**config.mk**
```make
export PLATFORM = asap7
export DESIGN_NAME = nibble_unpacker
export DESIGN_NICKNAME = d
export VERILOG_FILES = /design/src/rtl/nibble_unpacker.sv
export SDC_FILE = /design/constraint.sdc
export NUM_CORES = 1
export LEC_CHECK = 0
export ABC_AREA = 1
export BUFFER_PORTS_ARGS = -buffer_cell BUFx2_ASAP7_75t_R
export CORE_MARGIN = 1.2
export CORE_UTILIZATION = 47
export CORNER = TC
export DETAILED_ROUTE_END_ITERATION = 6
export PLACE_DENSITY = 0.69
export SLEW_MARGIN = 20
export SYNTH_ARGS = -nofsm -noshare
export SYNTH_HDL_FRONTEND = slang
export SYNTH_SLANG_ARGS = --single-unit
```
**constraint.sdc**
```tcl
# times in ps, capacitances in fF
create_clock -name clk_i -period 310 [get_ports clk_i]
set_input_delay 0 -clock clk_i [delete_from_list [all_inputs] [get_ports clk_i]]
set_output_delay 0 -clock clk_i [all_outputs]
set_load 1 [all_outputs]
```
**src/rtl/nibble_unpacker.sv**
```systemverilog
// Serialises a packed word of narrow signed elements into one element per cycle,
// LSB element first, with valid/ready on both sides and no bubble between words.
module nibble_unpacker #(
  parameter int IN_SIZE   = 4,
  parameter int WORD_SIZE = 32
) (
  input  logic                 clk_i,
  input  logic                 rst_i,
  input  logic [WORD_SIZE-1:0] word_i,
  input  logic                 word_valid_i,
  output logic                 word_ready_o,
  output logic [IN_SIZE-1:0]   elem_o,
  output logic                 elem_valid_o,
  input  logic                 elem_ready_i,
  output logic                 elem_last_o
);

  localparam int N_ELEMS = WORD_SIZE / IN_SIZE;
  localparam int IDX_W   = (N_ELEMS > 1) ? $clog2(N_ELEMS) : 1;
  localparam logic [IDX_W-1:0] LAST_IDX = IDX_W'(N_ELEMS - 1);

  if ((WORD_SIZE % IN_SIZE) != 0 || WORD_SIZE < 2 * IN_SIZE) begin : g_bad_geometry
    $error("nibble_unpacker: WORD_SIZE must be a multiple of IN_SIZE and >= 2*IN_SIZE");
  end

  typedef enum logic {IDLE, SERIAL} state_t;

  state_t               state, state_nxt;
  logic [WORD_SIZE-1:0] word_buf, word_buf_nxt;
  logic [IDX_W-1:0]     idx, idx_nxt;
  logic                 in_xfer, out_xfer;

  // Outputs depend only on registered state, except word_ready_o which lets a
  // new word land in the same cycle the last element leaves.
  assign elem_valid_o = (state == SERIAL);
  assign elem_last_o  = (state == SERIAL) && (idx == LAST_IDX);
  assign elem_o       = (state == SERIAL) ? word_buf[idx*IN_SIZE +: IN_SIZE] : '0;
  assign word_ready_o = (state == IDLE) || (elem_last_o && elem_ready_i);

  assign in_xfer  = word_valid_i && word_ready_o;
  assign out_xfer = elem_valid_o && elem_ready_i;

  always_comb begin
    state_nxt    = state;
    word_buf_nxt = word_buf;
    idx_nxt      = idx;
    case (state)
      IDLE: begin
        if (in_xfer) begin
          word_buf_nxt = word_i;
          idx_nxt      = '0;
          state_nxt    = SERIAL;
        end
      end
      SERIAL: begin
        if (out_xfer) begin
          if (idx != LAST_IDX) begin
            idx_nxt = idx + 1'b1;
          end else if (in_xfer) begin
            word_buf_nxt = word_i;
            idx_nxt      = '0;
          end else begin
            idx_nxt   = '0;
            state_nxt = IDLE;
          end
        end
      end
      default: begin
        idx_nxt   = '0;
        state_nxt = IDLE;
      end
    endcase
  end

  always_ff @(posedge clk_i or posedge rst_i) begin
    if (rst_i) begin
      state    <= IDLE;
      word_buf <= '0;
      idx      <= '0;
    end else begin
      state    <= state_nxt;
      word_buf <= word_buf_nxt;
      idx      <= idx_nxt;
    end
  end

endmodule

```
==> results of run 1 <==
## worst max-delay path: cells and delay by family, from the launching register on
| family | cells | cell delay (ps) |
|---|---|---|
| compound gates | 2 | 43 |
| buf+inv | 2 | 67 |
| flops | 1 | 103 |
| simple gates | 2 | 28 |
## layer usage
layer / track usage [%] / vias to the layer above / wire [um]
M7: 0 / - / 0
M6: 0 / 0 / 0
M5: 1.75 / 0 / 27
M4: 2.30 / 29 / 51
M3: 15.1 / 101 / 352
M2: 15.3 / 1406 / 241
M1: - / 1111 / -
## layout make-up
class,instances,area (sq um),area share [%]
clock buffer,8,0.685,1.34
inverter,39,1.79,3.52
multi-input combinational,164,20.0,39.3
sequential,36,13.6,26.8
tap,64,1.87,3.66
tie,36,1.57,3.09
timing repair buffer,152,11.4,22.3
## placed cells by master (no fill, tap or decap), drive strengths merged
master	netlist	routed
NAND2	64	64
NOR2	17	17
OAI21	49	49
NOR3	1	1
AOI211	4	4
INV	39	39
AND3	2	2
TIEHI	1	36
BUF	16	160
NAND3	1	1
AOI21	7	7
DFFASRHQN	36	36
OA21	1	1
AND2	7	7
AO21	11	11
## state kept, by name (all words and copies together), names as in the netlist
signal / count
word_buf: 32
elem_valid_o: 1
idx: 3
## final timing paths
path	endpoint	cells after the start	slack (ps)
worst max-delay path	elem_o[3]	6	14
worst min-delay path	idx[0]	5	8
worst max register to register	word_buf[30]	7	18
worst min register to register	word_buf[23]	3	66
max in group asynchronous	word_buf[7]	5	201
min in group asynchronous	word_buf[22]	4	11
## kinds of logic after synthesis
logic type,after synthesis
flip-flops,36
AO/OA/AOI/OAI,72
other,1
buffers and inverters,55
AND/OR/NAND/NOR,92
## power by group through the flow
stage	Sequential [W]	Combinational, W	Clock, W
finish	0.000263	0.000506	0.0000790
global route	0.000267	0.000538	0.0000827
CTS	0.000264	0.000510	0.0000790
detailed placement	0.000269	0.000483	0
global placement	0.000268	0.000480	0
floorplan	0.000253	0.000450	0
## per-stage QoR
| stage | setup WS (ps) | util [%] |
|---|---|---|
| 6_report | 14.5 | 66.6 |
| 5_1_grt | 2.06 | 66.6 |
| 4_1_cts | 13.9 | 66.5 |
| 3_5_place_dp | 39.7 | 56.0 |
| 3_3_place_gp | 46.6 | 56.0 |
| 2_1_floorplan | 65.4 | - |
==> results list, run 1 <==
* Status: finished clean
- After detailed routing, the number of vias per cell comes to 5.30.
* Final Wtd Congestion: 0.558
* Insertion delay to the later sink of the worst-skew pair: 53 ps
* Clock input transition at the sequential cells of the worst setup and hold paths: 36 ps
- CTS HTree Levels: 2
- In this run the worst path has a maximum fanout of 8.
- In this run the power density over the cells is 16,600 nW/um^2.
- On the critical path, the stage with the largest delay is an instance of DFFASRHQNx1.
* Share of Yosys cell area claimed by the top area cell type: 36.3%
- Data arrival, critical path: 296 ps
* Worst Setup SP: idx[1]
* Core outline area: 76.5 sq um
- First-pass GRT wire length: 1190 um
- In this run the most critical hold path is launched from word_valid_i.
- Post-Layout Inst Area: 51.0 sq um
- Walking the worst path, the cells encountered are BUFx3, AO21x1, AOI21x1, NOR2x1, NOR2x1, BUFx2.
- Tmin final: 296 ps
- Mean instance size in the synthesized netlist: 0.147 sq um
- GRT Total Usage: 7.11%
- STA classifies the critical path endpoint as an output pin.
- Startpoint class of the critical path: flop
- Maximum vdd drop: 4.59 mV
- Net total in the final layout: 470
- Antenna cells: 0
* Basic-gate share of the synthesized area counting and, or, nand and nor cells: 31.3%
* Number of flip-flops and latches in the synthesized netlist: 36
- Port Buf Inserts: 42
* Worst max-slew margin expressed relative to the limit: 54.4%
- The largest single stage delay on the critical path is 103 ps.
* Pin count of the biggest net entering global routing: 34
- During I/O placement, the number of pins put on the boundary was 43.
- Worst Tran Pin Value: 146 ps
- Share of the synthesized area in compound gates (AO/OA/AOI/OAI): 22.1%
- In this run the cell area of the synthesized design comes to 37.6 sq um.
* Residual antenna-violating net count after detailed routing: 0
- CTS max path bufs: 2
- Class of the tightest hold or removal check: in -> reg
- Including well taps, the total number of placed cells is 389.
- Total congestion overflow: 0
- The synthesized design spends more area on one cell type than any other, namely DFFASRHQNx1.
* Cell internal pwr: 0.000466 W
* Sequential cell area fraction in the yosys report: 36.3%
- The commonest cells after synthesis are NAND2x2, OAI21x1, DFFASRHQNx1, INVx1, NOR2x1.
- Final cell count without fillers: 499
- RSZ-0062 raised after global routing: false
- Detailed placement finished with a half-perimeter wire length of 475 um.
- The initial utilization of the core area, before any placement, comes to 49.1%.
* Required arrival time at the worst endpoint: 310 ps
- Timing would allow up to 3.38 GHz.
* Share of total power in the clock network: 9.3%
- WL/cell: 1.35 um
- Setup Viol. Count Final: 0
* Setup bufs post-CTS: 0
- Number of hold-slack violations in the final timing report: 0
- TritonCTS sink count: 36
* Final critical-path share of the clock period: 95.3%
* CTS tree: done
- Die outline area: 129 sq um
- Number of hold buffers added after CTS: 101
* Synthesized-area fraction occupied by adder cells: 0%
* Total number of placement rows: 32
* Top cells by area in the synthesized netlist: DFFASRHQNx1, NAND2x2, OAI21x1
* Static power due to leakage: 37.2 nW
- The tool flagged a number of max-cap violations equal to 0.
* Number of instances in the synthesized netlist: 256
- Counting the fill cells in the layout gives 433.
- Part of the total power dissipated in sequential elements: 31.0%
- After detailed placement, the total cell area comes to 42.9 sq um.
* Cts repair resizes: 0
- Reg-to-reg critical path startpoint: idx[1]
- From synthesis to final layout, the design area changed by 35.7%.
- Switching power as a share of total power: 45.1%
* Most used DFF post-synth: DFFASRHQNx1
* Ys Warns: 1
- On the final layout, the worst clock skew is 5.90 ps.
- Vias after detailed routing: 2,647
- By area, the combinational part of the netlist is dominated by simple AND/OR/NAND/NOR gates.
- Total Wirelength: 673 um
- Crit Path Category: reg -> out
- Ratio of cells with drive above 1 in the final layout: 53.6%
- The pre-antenna-repair detailed-routing pass consisted of 3 iterations.
- Die extent in x: 11.3 um
- The tree is rooted in a BUFx2.
- Xor and xnor fraction of the mapped netlist area: 0%
* CP dominant cell by count: NOR2x1
- Netlist cell types: 22
- In the final timing run, aggregate negative setup slack is 0 ps.
- Counting the buffers created by CTS gives 5.
* Combinational Power Share: 59.7%
- In this run, the number of DRC markers left after iteration 0 of detailed routing was 34.
* Vertical extent of the die: 11.3 um
- Sw Pwr: 0.000383 W
- Among all cell types in the netlist, the one instantiated most often is NAND2x2.
- Across all hold checks on the routed design, the worst slack comes to 7.54 ps.
- Fraction of synthesis flops using an asynchronous set or reset pin: 100%
- The max-slew violation count came to 0.
* Via count of the first global-routing pass: 2,650
- The design draws 0.000849 W.
- Total DRC errors in the routed layout: 0
(Power assumes the default switching activity.)
==> run 2: changes to the inputs <==
ABC_AREA = unset   (was 1)
PLACE_DENSITY = 0.7   (was 0.69)
==> results list, run 2 <==
- The end of the worst register-to-register path is word_buf[15] (was word_buf[30]).
- The switching power is 0.000275 W (was 0.000383 W).
- The worst path arrival time came to 293 ps (was 296 ps).
- Port Buf Inserts: 42 (unchanged)
- Critical path cell sequence: BUFx3, INVx1, OA211x2, OR3x1, AND3x1, BUFx2 (was BUFx3, AO21x1, AOI21x1, NOR2x1, NOR2x1, BUFx2).
- The highest fanout seen on the critical path was 8 (unchanged).
- The sequential cell fraction of total power was 35.2% (was 31.0%).
- Required arrival time at the worst endpoint: 310 ps (about the same)
* Synth cell count leaders: NAND2x1, DFFASRHQNx1, OA22x2, INVx1, AO21x1 (was NAND2x2, OAI21x1, DFFASRHQNx1, INVx1, NOR2x1)
- Total number of placement rows: 28 (was 32)
* Number of flip-flops and latches in the synthesized netlist: 36 (unchanged)
* Die outline area: 108 sq um (was 129 sq um)
- The number of antenna repair diodes was 0 (unchanged).
* Tmin final: 293 ps (was 296 ps)
- The number of cells produced by synthesis was 194 (was 256).
- The vertical die dimension came to 10.4 um (was 11.3 um).
- Fraction of synthesis flops using an asynchronous set or reset pin: 100% (unchanged)
- Clock input transition at the sequential cells of the worst setup and hold paths: 33 ps (was 36 ps)
- CTS max path bufs: 2 (unchanged)
- Startpoint class of the critical path: flop (unchanged)
- The post-detailed-route DRC marker count is 0 (unchanged).
- Sequential cell area fraction in the yosys report: 45.7% (was 36.3%)
* Setup WS post-layout: 16.7 ps (was 14.5 ps)
- RSZ-0062 raised after global routing: false (unchanged).
- The leakage power was 30.6 nW (was 37.2 nW).
* Total standard cell area after synthesis: 29.9 sq um (was 37.6 sq um)
- Per-cell via count in the routed design: 5.85 (was 5.30)
- Flip-flop count of the largest register, all copies and words added: 32 (unchanged)
* Core outline area: 59.6 sq um (was 76.5 sq um)
* Worst Skew: 3.63 ps (was 5.90 ps)
- Boundary Pins: 43 (unchanged)
* Total congestion overflow: 0 (unchanged)
- Status: finished clean (unchanged).
* Largest incremental delay on the critical path: 75 ps (was 103 ps)
- The peak ir drop on the vdd network was 4.42 mV (was 4.59 mV).
- Area Growth Syn to Fin: 44.6% (was 35.7%)
- TritonCTS sink count: 36 (unchanged)
- The standard cell with the maximum stage delay on the critical path is DFFASRHQNx1 (unchanged).
- Ys Warns: 1 (unchanged)
* Overall power: 0.000806 W (was 0.000849 W)
- The combinational cell fraction of total power is 55.2% (was 59.7%).
* Cell accounting for the most synthesized area: DFFASRHQNx1 (unchanged)
* Minimum setup slack after placement: 51.1 ps (was 39.7 ps)
- Worst max-slew margin expressed relative to the limit: 53.3% (was 54.4%)
* Reg-to-reg critical path startpoint: idx[2] (was idx[1])
- Post-Layout Inst Area: 43.2 sq um (was 51.0 sq um)
- Cell chosen for the clock root: BUFx2 (unchanged)
- The total via count in the routed design was 2,504 (was 2,647).
* Most frequent cells in the layout: BUFx2, NAND2x1, DFFASRHQNx1, TIEHIx1, OA22x2 (was BUFx2, NAND2x2, OAI21x1, DFFASRHQNx1, TIEHIx1)
- The slew at the pin closest to its max-slew limit is 150 ps (was 146 ps).
- The average routed wire per standard cell was 1.56 um (was 1.35 um).
* Kind of capture point of the worst setup path: output pin (unchanged)
- The path depth of the worst reg2reg path was 5 (was 7).
- The switching portion of total power came to 34.1% (was 45.1%).
* Initial Utilization: 50.1% (was 49.1%)
* First-pass GRT wire length: 1100 um (was 1190 um)
* GRT Total Usage: 7.81% (was 7.11%)
- Netlist cell types: 22 (unchanged)
- Crit Path Category: reg -> out (unchanged)
* Number of hold-slack violations in the final timing report: 0 (unchanged)
- PD cells: 18,700 nW/um^2 (was 16,600 nW/um^2)
* CTS HTree Levels: 2 (unchanged)
- The max-slew violation count is 0 (unchanged).
- Setup Viol. Count Final: 0 (unchanged)
- Final-layout setup total negative slack: 0 ps (unchanged)
- The number of global-route vias before repair is 2,461 (was 2,650).
- Num CTS Buffers: 5 (unchanged)
- The count of nets after finishing came to 407 (was 470).
- The most used flip-flop cell after synthesis is DFFASRHQNx1 (unchanged).
* Ratio of cells with drive above 1 in the final layout: 57.0% (was 53.6%)
- The worst hold-check path type is in -> async (was in -> reg).
- The area fraction of the dominant cell type after synthesis is 45.7% (was 36.3%).
* Setup bufs post-CTS: 0 (unchanged)
- Register with the highest flop count: word_buf (unchanged)
- HPWL after DPL: 391 um (was 475 um)
* Most common cell after layout, fill and taps aside: BUFx2 (unchanged)
- The synthesized area per cell came to 0.154 sq um (was 0.147 sq um).
- The portion of the clock cycle consumed by the worst path in the final layout came to 94.6% (was 95.3%).
- Die extent in x: 10.4 um (was 11.3 um)
* Share of total power in the clock network: 9.7% (was 9.3%)
* CTS tree: done (unchanged)
- Pin count of the biggest net entering global routing: 33 (was 34)
- The source-to-sink clock delay at the later pin of the worst-skew pair is 51 ps (was 53 ps).
- Pre-antenna DRT Iters: 2 (was 3)
* Max-cap viol count: 0 (unchanged)
* Total Wirelength: 666 um (was 673 um)
- Minimum setup slack among reg-to-reg paths: 27 ps (was 18 ps)
- The internal power consumption was 0.000531 W (was 0.000466 W).
- Top cells by area in the synthesized netlist: DFFASRHQNx1, OA22x2, NAND2x1 (was DFFASRHQNx1, NAND2x2, OAI21x1)
- The most numerous cell in the Yosys netlist is NAND2x1 (was NAND2x2).
- The routability congestion estimate was 0.560 (was 0.558).
- The post-detailed-route count of antenna-violating nets was 0 (unchanged).
- The highest achievable clock rate came to 3.41 GHz (was 3.38 GHz).
- Starting DRC count in detailed routing: 24 (was 34)
- The placed cell area was 35.0 sq um (was 42.9 sq um).
## run 2: cell types whose count changed after synthesis, sizes merged, moves of 5 or more
| cell | change |
|---|---|
| NOR2 | -16 |
| OA211 | +8 |
| AOI21 | -7 |
| INV | -23 |
| NAND2 | -20 |
| OR3 | +5 |
| OAI21 | -49 |
| AND3 | +5 |
| OA22 | +32 |
## run 2: worst max-delay path, delay by kind of cell (launching register included)
| family | cells | cell delay (ps) |
|---|---|---|
| AOI/OAI and AO/OA | 1 | 43 |
| buffers and inverters | 3 | 73 |
| DFF | 1 | 75 |
| and+or+nand+nor | 2 | 50 |
## run 2: final cells by class
type                    count  area, sq um
flip-flops and latches     36         13.6
clock buffers               8        0.685
repair buffers            149         11.1
multi-input cells         127         13.9
tie cells                  36         1.57
well taps                  56         1.63
inverters                  16        0.714
fillers                   341         16.4
## run 2: power by group through the flow
stage / logic (W) / registers, W / clock network, W
3_5_place_dp: 0.000357 / 0.000287 / 0
5_1_grt: 0.000467 / 0.000287 / 0.0000820
3_3_place_gp: 0.000356 / 0.000287 / 0
4_1_cts: 0.000438 / 0.000283 / 0.0000782
6_report: 0.000445 / 0.000283 / 0.0000778
2_1_floorplan: 0.000325 / 0.000280 / 0
## run 2: worst max path at each step
| stage | startpoint | endpoint | depth (start not counted) |
|---|---|---|---|
| final | idx[1] | elem_o[3] | 6 |
| after global placement | idx[2] | word_buf[12] | 4 |
| after floorplan | idx[0] | word_buf[0] | 7 |
| after global routing | idx[1] | elem_o[3] | 6 |
| after detailed placement | idx[2] | word_buf[12] | 4 |
| after CTS | idx[0] | elem_o[0] | 6 |
## run 2: cell families after synthesis
group,after synthesis,synth area share [%]
and+or+nand+nor,68,20.8
DFF,36,45.7
xor gates and xnor gates,2,1.07
other,1,0.146
AOI/OAI and AO/OA,57,24.6
buffers and inverters,30,7.67
## run 2: per-stage QoR
step	util [%]	std cells	hold slack [ps]
floorplan	-	229	9.98
global placement	58.7	318	27.3
detailed placement	58.7	318	27.4
CTS	72.3	427	-5.07
global route	72.5	428	12.2
finish	72.5	428	11.8
## run 2: timing repair
| item | CTS | global route |
|---|---|---|
| hold endpoints to repair | 51 | 2 |
| gates resized for setup | 1 | 2 |
| endpoints found under the setup margin | 4 | 4 |
| hold buffers | 101 | 1 |
## run 2: metal layers
| layer | GRT usage (%) | up-vias | routed length (um) |
|---|---|---|---|
| M5 | 2.64 | 0 | 27 |
| M7 | 0 | - | 0 |
| M2 | 15.8 | 1322 | 232 |
| M3 | 16.9 | 173 | 339 |
| M6 | 0 | 0 | 0 |
| M1 | - | 983 | - |
| M4 | 2.40 | 26 | 67 |
